## src/rtl/morse_symbol_decoder_if.sv

```systemverilog
// ---------------------------------------------------------------------------
// morse_symbol_decoder_if
//   Output handshake bundle of the Morse symbol decoder. The decoder drives
//   the head FIFO entry through the master modport. The consumer drives
//   out_ready through the slave modport.
//
//   out_valid  head entry present
//   out_ready  consumer accepts head entry
//   out_code   symbols, bit i = symbol i (first symbol in bit 0), 1 = dash
//   out_len    symbol count, 0 for a word-break entry
//   out_space  entry is a word break
//   out_err    letter had more than MAX_SYM symbols
// ---------------------------------------------------------------------------
interface morse_symbol_decoder_if #(
    parameter int MAX_SYM = 6
);
    localparam int LEN_W = $clog2(MAX_SYM + 1);

    logic               out_valid;
    logic               out_ready;
    logic [MAX_SYM-1:0] out_code;
    logic [LEN_W-1:0]   out_len;
    logic               out_space;
    logic               out_err;

    modport master (
        output out_valid,
        output out_code,
        output out_len,
        output out_space,
        output out_err,
        input  out_ready
    );

    modport slave (
        input  out_valid,
        input  out_code,
        input  out_len,
        input  out_space,
        input  out_err,
        output out_ready
    );
endinterface

```

## src/rtl/morse_symbol_decoder.sv

```systemverilog
// ---------------------------------------------------------------------------
// morse_symbol_decoder
//   Morse front-end. It synchronises and debounces the raw key line. A single
//   counter times marks and spaces. Marks are classified as dot or dash, and
//   each letter is assembled as a code/length pair. Letters and word breaks
//   are queued in a show-ahead FIFO that is drained over a valid/ready
//   handshake.
//
//   clock       rising-edge clock
//   reset       asynchronous active-low reset
//   morse       raw asynchronous key level, 1 = mark
//   out_if      head-entry handshake (master modport)
//   overrun     sticky; an entry was dropped because the FIFO was full
//   fifo_count  occupied FIFO entries
// ---------------------------------------------------------------------------
module morse_symbol_decoder #(
    parameter int CNT_W      = 16,
    parameter int DEBOUNCE   = 2,
    parameter int DOT_MAX    = 60,
    parameter int LETTER_GAP = 200,
    parameter int WORD_GAP   = 600,
    parameter int MAX_SYM    = 6,
    parameter int FIFO_DEPTH = 4
) (
    input  logic                              clock,
    input  logic                              reset,
    input  logic                              morse,
    morse_symbol_decoder_if.master            out_if,
    output logic                              overrun,
    output logic [$clog2(FIFO_DEPTH+1)-1:0]   fifo_count
);
    localparam int LEN_W = $clog2(MAX_SYM + 1);
    localparam int DB_W  = $clog2(DEBOUNCE + 1);
    localparam int PTR_W = $clog2(FIFO_DEPTH);
    localparam int CW    = $clog2(FIFO_DEPTH + 1);
    localparam int ENT_W = MAX_SYM + LEN_W + 2;

    localparam logic [CNT_W-1:0] DOT_MAX_C    = CNT_W'(DOT_MAX);
    localparam logic [CNT_W-1:0] LETTER_GAP_C = CNT_W'(LETTER_GAP);
    localparam logic [CNT_W-1:0] WORD_GAP_C   = CNT_W'(WORD_GAP);
    localparam logic [LEN_W-1:0] MAX_SYM_C    = LEN_W'(MAX_SYM);
    localparam logic [DB_W-1:0]  DB_LAST_C    = DB_W'(DEBOUNCE - 1);
    localparam logic [CW-1:0]    DEPTH_C      = CW'(FIFO_DEPTH);

    localparam logic [1:0] S_IDLE  = 2'd0;
    localparam logic [1:0] S_MARK  = 2'd1;
    localparam logic [1:0] S_SPACE = 2'd2;

    // ------------------------------------------------------------------
    // Synchroniser and debouncer
    // ------------------------------------------------------------------
    logic            sync1_q, sync2_q;
    logic            key_q, key_d;
    logic [DB_W-1:0] db_cnt_q, db_cnt_d;

    // key follows sync2 only after DEBOUNCE consecutive differing cycles.
    // Any cycle of agreement restarts the count.
    always_comb begin
        key_d    = key_q;
        db_cnt_d = '0;
        if (sync2_q != key_q) begin
            if (db_cnt_q == DB_LAST_C) begin
                key_d = sync2_q;
            end else begin
                db_cnt_d = db_cnt_q + DB_W'(1);
            end
        end
    end

    always_ff @(posedge clock or negedge reset) begin
        if (!reset) begin
            sync1_q  <= 1'b0;
            sync2_q  <= 1'b0;
            key_q    <= 1'b0;
            db_cnt_q <= '0;
        end else begin
            sync1_q  <= morse;
            sync2_q  <= sync1_q;
            key_q    <= key_d;
            db_cnt_q <= db_cnt_d;
        end
    end

    // ------------------------------------------------------------------
    // Timing FSM and letter accumulator
    // ------------------------------------------------------------------
    logic [1:0]         state_q, state_d;
    logic [CNT_W-1:0]   dur_q, dur_d, dur_inc;
    logic [MAX_SYM-1:0] code_q, code_d;
    logic [LEN_W-1:0]   sym_cnt_q, sym_cnt_d;
    logic               too_long_q, too_long_d;
    logic               push;
    logic [ENT_W-1:0]   push_entry;
    logic               is_dash;

    // dur_inc is the length of the current state including this cycle.
    // It is 1 in the first cycle after entry, and marks and gaps are
    // compared against it.
    assign dur_inc = (dur_q == '1) ? dur_q : dur_q + CNT_W'(1);
    assign is_dash = (dur_inc > DOT_MAX_C);

    always_comb begin
        state_d    = state_q;
        dur_d      = dur_q;
        code_d     = code_q;
        sym_cnt_d  = sym_cnt_q;
        too_long_d = too_long_q;
        push       = 1'b0;
        push_entry = '0;
        unique case (state_q)
            S_MARK: begin
                dur_d = dur_inc;
                if (!key_q) begin
                    if (sym_cnt_q < MAX_SYM_C) begin
                        for (int unsigned i = 0; i < MAX_SYM; i++) begin
                            if (LEN_W'(i) == sym_cnt_q) begin
                                code_d[i] = is_dash;
                            end
                        end
                        sym_cnt_d = sym_cnt_q + LEN_W'(1);
                    end else begin
                        too_long_d = 1'b1;
                    end
                    state_d = S_SPACE;
                    dur_d   = '0;
                end
            end
            S_SPACE: begin
                dur_d = dur_inc;
                // A gap threshold is handled before a key rise in the same
                // cycle. The letter or break is pushed first, and the rise
                // then starts a fresh mark.
                if (dur_inc == LETTER_GAP_C) begin
                    push       = 1'b1;
                    push_entry = {code_q, sym_cnt_q, 1'b0, too_long_q};
                    code_d     = '0;
                    sym_cnt_d  = '0;
                    too_long_d = 1'b0;
                end
                if (dur_inc == WORD_GAP_C) begin
                    push       = 1'b1;
                    push_entry = {{MAX_SYM{1'b0}}, {LEN_W{1'b0}}, 1'b1, 1'b0};
                    state_d    = S_IDLE;
                    dur_d      = '0;
                end
                if (key_q) begin
                    state_d = S_MARK;
                    dur_d   = '0;
                end
            end
            default: begin
                dur_d = '0;
                if (key_q) begin
                    state_d = S_MARK;
                end
            end
        endcase
    end

    always_ff @(posedge clock or negedge reset) begin
        if (!reset) begin
            state_q    <= S_IDLE;
            dur_q      <= '0;
            code_q     <= '0;
            sym_cnt_q  <= '0;
            too_long_q <= 1'b0;
        end else begin
            state_q    <= state_d;
            dur_q      <= dur_d;
            code_q     <= code_d;
            sym_cnt_q  <= sym_cnt_d;
            too_long_q <= too_long_d;
        end
    end

    // ------------------------------------------------------------------
    // Show-ahead output FIFO, entry layout {code, len, space, err}
    // ------------------------------------------------------------------
    logic [ENT_W-1:0] mem_q [FIFO_DEPTH];
    logic [PTR_W-1:0] wr_ptr_q, rd_ptr_q;
    logic [CW-1:0]    count_q, count_d;
    logic             overrun_q;
    logic             valid, full, pop, push_ok;
    logic [ENT_W-1:0] head;

    assign valid   = (count_q != '0);
    assign full    = (count_q == DEPTH_C);
    assign pop     = valid && out_if.out_ready;
    // A push into a full FIFO is still accepted when the head leaves in the
    // same cycle.
    assign push_ok = push && (!full || pop);

    always_comb begin
        count_d = count_q;
        if (push_ok && !pop) begin
            count_d = count_q + CW'(1);
        end else if (!push_ok && pop) begin
            count_d = count_q - CW'(1);
        end
    end

    always_ff @(posedge clock or negedge reset) begin
        if (!reset) begin
            for (int unsigned i = 0; i < FIFO_DEPTH; i++) begin
                mem_q[i] <= '0;
            end
            wr_ptr_q  <= '0;
            rd_ptr_q  <= '0;
            count_q   <= '0;
            overrun_q <= 1'b0;
        end else begin
            if (push_ok) begin
                mem_q[wr_ptr_q] <= push_entry;
                wr_ptr_q        <= wr_ptr_q + PTR_W'(1);
            end
            if (pop) begin
                rd_ptr_q <= rd_ptr_q + PTR_W'(1);
            end
            if (push && !push_ok) begin
                overrun_q <= 1'b1;
            end
            count_q <= count_d;
        end
    end

    assign head             = valid ? mem_q[rd_ptr_q] : '0;
    assign out_if.out_valid = valid;
    assign out_if.out_code  = head[ENT_W-1 -: MAX_SYM];
    assign out_if.out_len   = head[LEN_W+1 -: LEN_W];
    assign out_if.out_space = head[1];
    assign out_if.out_err   = head[0];
    assign overrun          = overrun_q;
    assign fifo_count       = count_q;

endmodule
```

## src/flat_wrapper.sv

```systemverilog
// flat-port wrapper written by rule: the top's interface ports become plain ports
module morse_symbol_decoder_flat 
#(
    parameter int CNT_W      = 16,
    parameter int DEBOUNCE   = 2,
    parameter int DOT_MAX    = 60,
    parameter int LETTER_GAP = 200,
    parameter int WORD_GAP   = 600,
    parameter int MAX_SYM    = 6,
    parameter int FIFO_DEPTH = 4
)
  (clock, reset, morse, overrun, fifo_count, out_if_out_valid, out_if_out_code, out_if_out_len, out_if_out_space, out_if_out_err, out_if_out_ready);
  morse_symbol_decoder_if #(.MAX_SYM(MAX_SYM)) out_if_i ();
  input  logic clock;
  input  logic reset;
  input  logic morse;
  output logic overrun;
  output logic [$clog2(FIFO_DEPTH+1)-1:0] fifo_count;
  output wire logic [$bits(out_if_i.out_valid)-1:0] out_if_out_valid;
  output wire logic [$bits(out_if_i.out_code)-1:0] out_if_out_code;
  output wire logic [$bits(out_if_i.out_len)-1:0] out_if_out_len;
  output wire logic [$bits(out_if_i.out_space)-1:0] out_if_out_space;
  output wire logic [$bits(out_if_i.out_err)-1:0] out_if_out_err;
  input wire logic [$bits(out_if_i.out_ready)-1:0] out_if_out_ready;
  assign out_if_out_valid = out_if_i.out_valid;
  assign out_if_out_code = out_if_i.out_code;
  assign out_if_out_len = out_if_i.out_len;
  assign out_if_out_space = out_if_i.out_space;
  assign out_if_out_err = out_if_i.out_err;
  assign out_if_i.out_ready = out_if_out_ready;
  morse_symbol_decoder #(.CNT_W(CNT_W), .DEBOUNCE(DEBOUNCE), .DOT_MAX(DOT_MAX), .LETTER_GAP(LETTER_GAP), .WORD_GAP(WORD_GAP), .MAX_SYM(MAX_SYM), .FIFO_DEPTH(FIFO_DEPTH)) u_core (.clock(clock), .reset(reset), .morse(morse), .out_if(out_if_i), .overrun(overrun), .fifo_count(fifo_count));
endmodule
```

## config.mk

```make
export PLATFORM = asap7
export DESIGN_NAME = morse_symbol_decoder_flat
export DESIGN_NICKNAME = d
export VERILOG_FILES = /design/src/rtl/morse_symbol_decoder_if.sv /design/src/rtl/morse_symbol_decoder.sv /design/src/flat_wrapper.sv
export SDC_FILE = /design/constraint.sdc
export NUM_CORES = 1
export LEC_CHECK = 0
export BUFFER_PORTS_ARGS = -buffer_cell BUFx3_ASAP7_75t_R
export CAP_MARGIN = 10
export CORE_MARGIN = 1.2
export CORE_UTILIZATION = 44
export CORNER = TC
export CTS_CLUSTER_SIZE = 16
export DETAILED_ROUTE_END_ITERATION = 6
export PLACE_DENSITY = 0.61
export SYNTH_ARGS = -nofsm -noshare
export SYNTH_HDL_FRONTEND = slang
export SYNTH_SLANG_ARGS = --single-unit
```

## constraint.sdc

```tcl
# times in ps, capacitances in fF
create_clock -name clock -period 650 [get_ports clock]
set_input_delay 162.5 -clock clock [delete_from_list [all_inputs] [get_ports clock]]
set_output_delay 162.5 -clock clock [all_outputs]
set_load 5 [all_outputs]
```

==> flow_summary.toml, run 1 <==
[status]
outcome = "complete, no violations"

[detailed_routing]
drtIter0Drc = 103
wl_per_cell_um = 1.82
ant_nets = 0
via_per_inst = 6.78
dr_wl_m4_um = 71
vias = 4647
m3_length_um = 644
route.detailed.drc = 0
first_pass_iters = 3
m2_length_um = 505
wl_mm = 1.25

[power_and_ir_drop]
p_sw_uw = 209
p_seq_share_pct = 31.4
switching_share_pct = 43.1
max-vdd-ir-drop_uv = 2050
power_density_mw_per_mm2 = 6110
p_leak_nw = 58.6
clkPwrFrac_pct = 20.7
p_int_uw = 277
p_comb_share_pct = 47.9
power_uw = 486

[placement]
gp_congestion = 0.541
hpwl_um = 852
io_buffers = 19

[die]
core_area_um2 = 158
ios = 20
start_util_pct = 45.8
fp.dieW_um = 15.2
row_count = 46
die_y_um = 15.2
die_area_um2 = 232

[sta]
final.setup.tns_ps = 0
hold_viol = 0
max_freq_mhz = 1840
slew_violations = 0
worst_pin_slew_ps = 172
layout_worst_path_cycle_share_pct = 83.7
relSlewSlack_pct = 46.3
post-route-min-period_ps = 544
setup_viol = 0
finalClockSkew_ps = 4.19
rsz0062_at_grt = "no"

[synth]
synth_xor_area_share_pct = 3.54
ys_top_cells_by_area = "DFFASRHQNx1, OA21x2, NAND2x1"
yosys_warnings = 1
synth_compound_area_share_pct = 23.0
synthAdderAreaFrac_pct = 0
ys_seq_area_share_pct = 44.4
yosys.area.top_type = "DFFASRHQNx1"
yosys_register_bits = 85
ys_types = 32
netlist_area_um2 = 72.5
yosys.area_share.simple_pct = 21.5
synth_top_area_share_pct = 44.4
netlist_instances = 504
synth_comb_area_leader = "compound AO/OA/AOI/OAI gates"
syn_area_per_cell_um2 = 0.144

[hold_path]
hold_class = "reg -> reg"

[clock_tree]
postCtsHoldBufs = 0
cts_setup_buffers = 0
clkTransAtPathRegs_ps = 26
cts.path.max_buffers = 2
numCtsBuffers = 9
post_cts_resized = 0
clk_latency_ps = 65
cts_root_buffer = "BUFx4"
clock_sink_count = 85
cts_tree = "done"
htree_levels = 3

[finish]
n_antenna_cell = 0
fin_nets = 592
seqCellArea_um2 = 32.2
drive_gt1_share_pct = 30.7
n_fill_cell = 824
multiInputGateArea_um2 = 34.8
syn2layout_area_growth_pct = 9.65

[critical_path]
cp_max_fo = 22
cp_top_family = "simple AND/OR/NAND/NOR gates"
cp_slowest_cell = "OR5x1"
critPathKind = "reg -> reg"
crit_path_end_kind = "flip-flop"
start_kind = "flip-flop"
crit_buf_inv = 0
cp_cell_sequence = "OR5x1 > OR4x1 > XOR2x2 > OR5x1 > OR4x1 > AO211x2 > NAND2x1 > OA21x2"
crit_arrival_ps = 591
worstPathRequired_ps = 697
cp_slowest_stage_delay_ps = 99

[grt]
grt_pass1_wl_mm = 2.05
m4_usage_pct = 1.28
grtUsagem2_pct = 15.3
grtUsageTotal_pct = 6.79
grt.busiest_layer = "M2"
grtUsagem3_pct = 14.3
grt_pass1_vias = 4283
grt_max_degree = 52
grt.overflow.total = 0

[job]
maxCapViolCount = 0
power groups by stage:
| stage | combinational (mW) | sequential, mW | clock, mW |
|---|---|---|---|
| finish | 0.233 | 0.152 | 0.101 |
| global route | 0.245 | 0.155 | 0.107 |
| CTS | 0.235 | 0.152 | 0.103 |
| detailed placement | 0.234 | 0.156 | 0 |
| global placement | 0.233 | 0.155 | 0 |
| floorplan | 0.207 | 0.141 | 0 |
metrics by stage:
stage,cells,hold WS (ps),utilization [%],cell area [um2],setup WS (ps)
3_5_place_dp,669,48.6,49.1,77.7,120
3_3_place_gp,669,47.9,49.1,77.7,123
4_1_cts,685,47.6,50.2,79.5,114
6_report,685,47.2,50.2,79.5,106
2_1_floorplan,588,46.6,-,76.2,201
5_1_grt,685,48.7,50.2,79.5,96.2
area by class of cell:
type | instances | share of cell area [%]
well taps | 92 | 3.37
repair buffers | 22 | 2.42
clock inverters | 4 | 0.422
inverters | 52 | 2.86
clock buffers | 12 | 1.89
multi-input cells | 333 | 43.8
tie cells | 85 | 4.68
flip-flops and latches | 85 | 40.5
sequential cells by signal, summed over array words and instances (netlist names), 2 cells and up:
register           flops
u_core.fifo_count      3
u_core.state_q         2
u_core.rd_ptr_q        2
u_core.dur_q          16
u_core.sym_cnt_q       3
u_core.mem_q          44
u_core.code_q          6
u_core.db_cnt_q        2
u_core.wr_ptr_q        2
layout by cell type (no fill, tap or decap), types with 9 or more instances in the layout:
master | netlist | final
NOR2x1 | 21 | 21
BUFx3 | 6 | 22
DFFASRHQNx1 | 85 | 85
INVx1 | 52 | 52
OA211x2 | 25 | 25
AOI21x1 | 14 | 14
BUFx4 | 0 | 9
NAND2x1 | 74 | 74
TIEHIx1 | 1 | 85
OR3x1 | 10 | 10
OA21x2 | 72 | 72
OR4x1 | 17 | 17
AO21x1 | 17 | 17
XNOR2x2 | 9 | 9
AND2x2 | 18 | 18
synthesized netlist by cell type (all sizes together):
master,count
AND2,18
AND3,7
AND4,5
AND5,3
AO21,17
AO211,4
AO32,4
AOI21,14
AOI211,1
AOI22,2
BUF,33
DFFASRHQN,85
INV,52
NAND2,74
NOR2,21
NOR3,3
OA21,72
OA211,25
OA22,1
OA31,3
OAI21,3
OAI22,2
OR2,5
OR3,10
OR4,17
OR5,6
TIEHI,1
XNOR2,9
XOR2,7
layer usage:
layer  part of all wire, %  vias up
M7                       0        -
M6                       0        0
M5                     2.0        0
M4                     5.7       20
M3                      52      171
M2                      41     2659
M1                       -     1797
kinds of logic after synthesis:
logic type | Yosys count
flops | 85
compound gates | 148
xor+xnor | 16
simple gates | 169
other cells | 1
buf+inv | 85
worst paths after layout:
check,start,end,slack [ps],cells past startpoint
setup / recovery,u_core.dur_q[3],u_core.mem_q[28],106,8
setup reg to reg,u_core.dur_q[3],u_core.mem_q[28],106,8
hold / removal,u_core.sync1_q,u_core.sync2_q,47,1
max in group asynchronous,reset,u_core.dur_q[0],414,2
hold reg to reg,u_core.sync1_q,u_core.sync2_q,47,1
min in group asynchronous,reset,u_core.mem_q[23],112,1
Power figures use the tool's default switching activity.
==> run 2: changes to the inputs <==
PLACE_DENSITY = 0.63   (was 0.61)
clock period = 490 ps   (was 650 ps; I/O delays follow)
==> flow_summary.toml, run 2 (same netlist as run 1, synthesis figures left out) <==
[clock_tree]
clock_sink_count = 85
numCtsBuffers = 9
cts_tree = "done"
clk_latency_ps = 65
cts_root_buffer = "BUFx4"
postCtsHoldBufs = 0
clkTransAtPathRegs_ps = 26
cts_setup_buffers = 0
cts.path.max_buffers = 2
htree_levels = 3

[critical_path]
cp_top_family = "simple AND/OR/NAND/NOR gates"
start_kind = "flip-flop"
crit_buf_inv = 1
cp_cell_sequence = "OR5x1 > BUFx3 > OR2x2 > XOR2x2 > OR5x1 > OR4x2 > AO211x2 > NAND2x1 > OA21x2"
worstPathRequired_ps = 539
crit_top_cell = "OR5x1"
crit_path_end_kind = "flip-flop"
critPathKind = "reg -> reg"
crit_arrival_ps = 543
cp_max_fo = 22
cp_slowest_stage_delay_ps = 71
cp_slowest_cell = "DFFASRHQNx1"

[sta]
hold_viol = 0
final.setup.tns_ps = -18.2
slew_violations = 0
post-route-min-period_ps = 493
rsz0062_at_grt = "yes"
worst_pin_slew_ps = 169
layout_worst_path_cycle_share_pct = 101
finalClockSkew_ps = 3.76
max_freq_mhz = 2030
relSlewSlack_pct = 47.1
setup_viol = 14
hold_ws_ps = 46.7
fin_ws_ps = -3.49

[placement]
dp.cells = 684
pre_cts_slack_ps = -2.99
gp_congestion = 0.527
placed_cell_area_um2 = 79.0
hpwl_um = 870
io_buffers = 19

[grt]
grtUsageTotal_pct = 6.99
grt_pass1_wl_mm = 2.11
grt_max_degree = 53
grt_pass1_vias = 4408
grt.overflow.total = 0

[detailed_routing]
first_pass_iters = 4
ant_nets = 0
vias = 4737
drtIter0Drc = 129
via_per_inst = 6.77
wl_mm = 1.27
route.detailed.drc = 0
wl_per_cell_um = 1.81

[status]
outcome = "complete, but fails checks"
violations = "negative setup slack"

[finish]
largest_register = "u_core.mem_q"
fin_nets = 607
seqCellArea_um2 = 32.2
layout.cells.non_filler = 700
multiInputGateArea_um2 = 34.9
final_util_pct = 51.3
fin_area_um2 = 81.2
n_antenna_cell = 0
largest_register_ffs = 44
final_cell_mix = "DFFASRHQNx1, TIEHIx1, NAND2x1"
drive_gt1_share_pct = 32.7
syn2layout_area_growth_pct = 12.0
n_fill_cell = 838
top_regs = "u_core.mem_q (44), u_core.dur_q (16), u_core.code_q (6)"

[die]
core_area_um2 = 158
fp.dieW_um = 15.2
row_count = 46
die_y_um = 15.2
die_area_um2 = 232
ios = 20
start_util_pct = 45.8

[job]
maxCapViolCount = 0

[power_and_ir_drop]
max-vdd-ir-drop_uv = 2150
power_uw = 659
power_density_mw_per_mm2 = 8110
p_leak_nw = 61.6

[hold_path]
hold_class = "reg -> reg"
## run 2: cell types whose count changed in the layout (fill, tap and decap cells not counted), sizes merged
cell and delta:
INV -2, CKINVDC +1, BUF +16
## run 2: path summary, 6_finish.rpt
check | start | end | slack (ps) | depth (start not counted)
setup / recovery | u_core.dur_q[4] | u_core.mem_q[16] | -3 | 9
hold / removal | u_core.sync1_q | u_core.sync2_q | 47 | 1
setup reg to reg | u_core.dur_q[4] | u_core.mem_q[16] | -3 | 9
hold reg to reg | u_core.sync1_q | u_core.sync2_q | 47 | 1
max in group asynchronous | reset | u_core.too_long_q | 294 | 2
min in group asynchronous | reset | u_core.mem_q[32] | 82 | 1
## run 2: what timing repair did
item / 4_1_cts / 5_1_grt
gates resized for setup: 2 / 0
endpoints found under the hold margin: 0 / 0
pin swaps: 0 / 1
setup endpoints to repair: 44 / 44
gates cloned: 0 / 0
## run 2: worst reg2reg max path, stage by stage, from the launching register on
cell	delay, ps
DFFASRHQNx1	71
OR5x1	57
BUFx3	33
OR2x2	39
XOR2x2	32
OR5x1	53
OR4x2	68
AO211x2	67
NAND2x1	34
OA21x2	25
## run 2: final cells by class
cell class              instances  area share, %
well taps                      92           3.30
tie cells                      85           4.58
clock buffers                  13           2.03
repair buffers                 37           4.06
inverters                      52           2.80
clock inverters                 3          0.610
flip-flops and latches         85           39.7
multi-input cells             333           42.9
## run 2: where the power goes
part / total (mW) / switching [mW] / leakage, nW / internal (mW)
sequential: 0.196 / 0.0313 / 12.7 / 0.165
clock: 0.139 / 0.0730 / 2.44 / 0.0656
combinational: 0.324 / 0.176 / 46.5 / 0.148
total: 0.659 / 0.280 / 61.6 / 0.378
## run 2: layer usage
metal | wire length, um | GRT usage [%] | up-vias
M1 | - | - | 1827
M2 | 506 | 15.8 | 2701
M3 | 666 | 14.7 | 186
M4 | 72 | 1.39 | 23
M5 | 25 | 2.10 | 0
M6 | 0 | 0 | 0
M7 | 0 | 0 | -
==> run 3: changes to the inputs <==
CELL_PAD_IN_SITES_DETAIL_PLACEMENT = 1   (was not set)
CELL_PAD_IN_SITES_GLOBAL_PLACEMENT = 1   (was not set)
PLACE_DENSITY = 0.74   (was 0.63)
==> flow_summary.toml, run 3 (same netlist as run 1, synthesis figures left out) <==
[status]
outcome = "complete, no violations"

[detailed_routing]
drtIter0Drc = 113
vias = 4917
ant_nets = 0
m2_length_um = 562
dr_wl_m4_um = 87
via_per_inst = 6.97
wl_mm = 1.45
first_pass_iters = 4
m3_length_um = 774
wl_per_cell_um = 2.06
route.detailed.drc = 0

[sta]
slew_violations = 0
max_freq_mhz = 2120
setup_viol = 0
final.setup.tns_ps = 0
finalClockSkew_ps = 4.22
hold_ws_ps = 47.7
fin_ws_ps = 17.9
post-route-min-period_ps = 472
hold_viol = 0
layout_worst_path_cycle_share_pct = 96.4
relSlewSlack_pct = 50.8
worst_pin_slew_ps = 158
rsz0062_at_grt = "no"

[hold_path]
hold_class = "reg -> reg"
hold_depth = 1

[power_and_ir_drop]
clkPwrFrac_pct = 18.6
max-vdd-ir-drop_uv = 2150
p_sw_uw = 275
power_density_mw_per_mm2 = 7830
p_comb_share_pct = 50.8
p_leak_nw = 62.9
p_int_uw = 366
p_seq_share_pct = 30.6
switching_share_pct = 42.9

[critical_path]
crit_path_end_kind = "flip-flop"
worstPathRequired_ps = 537
cp_max_fo = 11
r2r_cells = 9
crit_arrival_ps = 519
critPathKind = "reg -> reg"
start_kind = "flip-flop"

[die]
die_y_um = 15.2
die_area_um2 = 232
start_util_pct = 45.8
fp.dieW_um = 15.2
row_count = 46
ios = 20
core_area_um2 = 158

[finish]
top_regs = "u_core.mem_q (44), u_core.dur_q (16), u_core.code_q (6)"
largest_register_ffs = 44
syn2layout_area_growth_pct = 13.0
drive_gt1_share_pct = 33.3
n_fill_cell = 1032
final_cell_mix = "DFFASRHQNx1, TIEHIx1, NAND2x1"
fin_nets = 614
n_antenna_cell = 0
layout.cells.non_filler = 705
fin_area_um2 = 81.9
largest_register = "u_core.mem_q"

[clock_tree]
clock_sink_count = 85
clkTransAtPathRegs_ps = 24
cts.path.max_buffers = 2
clk_latency_ps = 64
numCtsBuffers = 9
htree_levels = 3
cts_tree = "done"
cts_root_buffer = "BUFx4"

[placement]
io_buffers = 19
gp_congestion = 0.545
placed_cell_area_um2 = 78.9
pre_cts_slack_ps = -4.09
hpwl_um = 921
dp.cells = 682

[grt]
grt_pass1_wl_mm = 2.21
grtUsageTotal_pct = 7.35
grt_max_degree = 86
grt.overflow.total = 0
grt_pass1_vias = 4532

[job]
maxCapViolCount = 0
==> run 3: routing by layer <==
metal / vias to the layer above / track usage [%] / part of all wire (%)
M1: 1851 / - / -
M4: 19 / 1.32 / 6.0
M7: - / 0 / 0
M6: 0 / 0 / 0
M2: 2852 / 16.1 / 39
M3: 195 / 16.1 / 53
M5: 0 / 2.12 / 1.7
==> run 3: critical path: stages (launching register included) <==
cell,delay [ps]
DFFASRHQNx1,70
OR5x1,59
BUFx6f,28
NOR3x1,31
AOI21x1,23
OR4x1,55
OR5x2,76
AO211x2,55
NAND2x1,22
OA21x2,24
==> run 3: repair_timing <==
| action | CTS | global route |
|---|---|---|
| hold buffers | 0 | 0 |
| gates resized for setup | 2 | 0 |
| endpoints found under the setup margin | 43 | 44 |
| pin swaps | 0 | 6 |
| setup buffers | 0 | 5 |
| gates cloned | 0 | 4 |
==> run 3: power groups by stage <==
stage               clock network [mW]  registers (mW)  logic, mW
floorplan                            0           0.188      0.274
CTS                              0.122           0.196      0.327
global placement                     0           0.200      0.323
detailed placement                   0           0.201      0.326
finish                           0.119           0.197      0.326
global route                     0.127           0.199      0.341
==> run 3: cell type report <==
class,instances,area [um2],area share (%)
Timing Repair Buffer,40,3.67,4.49
Multi-Input combinational cell,337,35.8,43.7
Clock inverter,1,0.0729,0.0890
Inverter,52,2.27,2.78
Tap cell,92,2.68,3.28
Sequential cell,85,32.2,39.3
Tie cell,85,3.72,4.54
Clock buffer,13,1.44,1.76
==> run 3: final timing paths <==
kind                                  from                to  slack (ps)
min in group asynchronous            reset  u_core.mem_q[23]          81
max                        u_core.dur_q[4]  u_core.mem_q[40]          18
min reg2reg                 u_core.sync1_q    u_core.sync2_q          48
min                         u_core.sync1_q    u_core.sync2_q          48
max in group asynchronous            reset    u_core.sync1_q         361
max reg2reg                u_core.dur_q[4]  u_core.mem_q[40]          18
==> run 3: per-stage QoR <==
stage	total power [mW]	utilization (%)
after floorplan	0.462	-
after global placement	0.523	49.9
after detailed placement	0.527	49.9
after CTS	0.645	50.8
after global routing	0.667	51.7
final	0.641	51.7
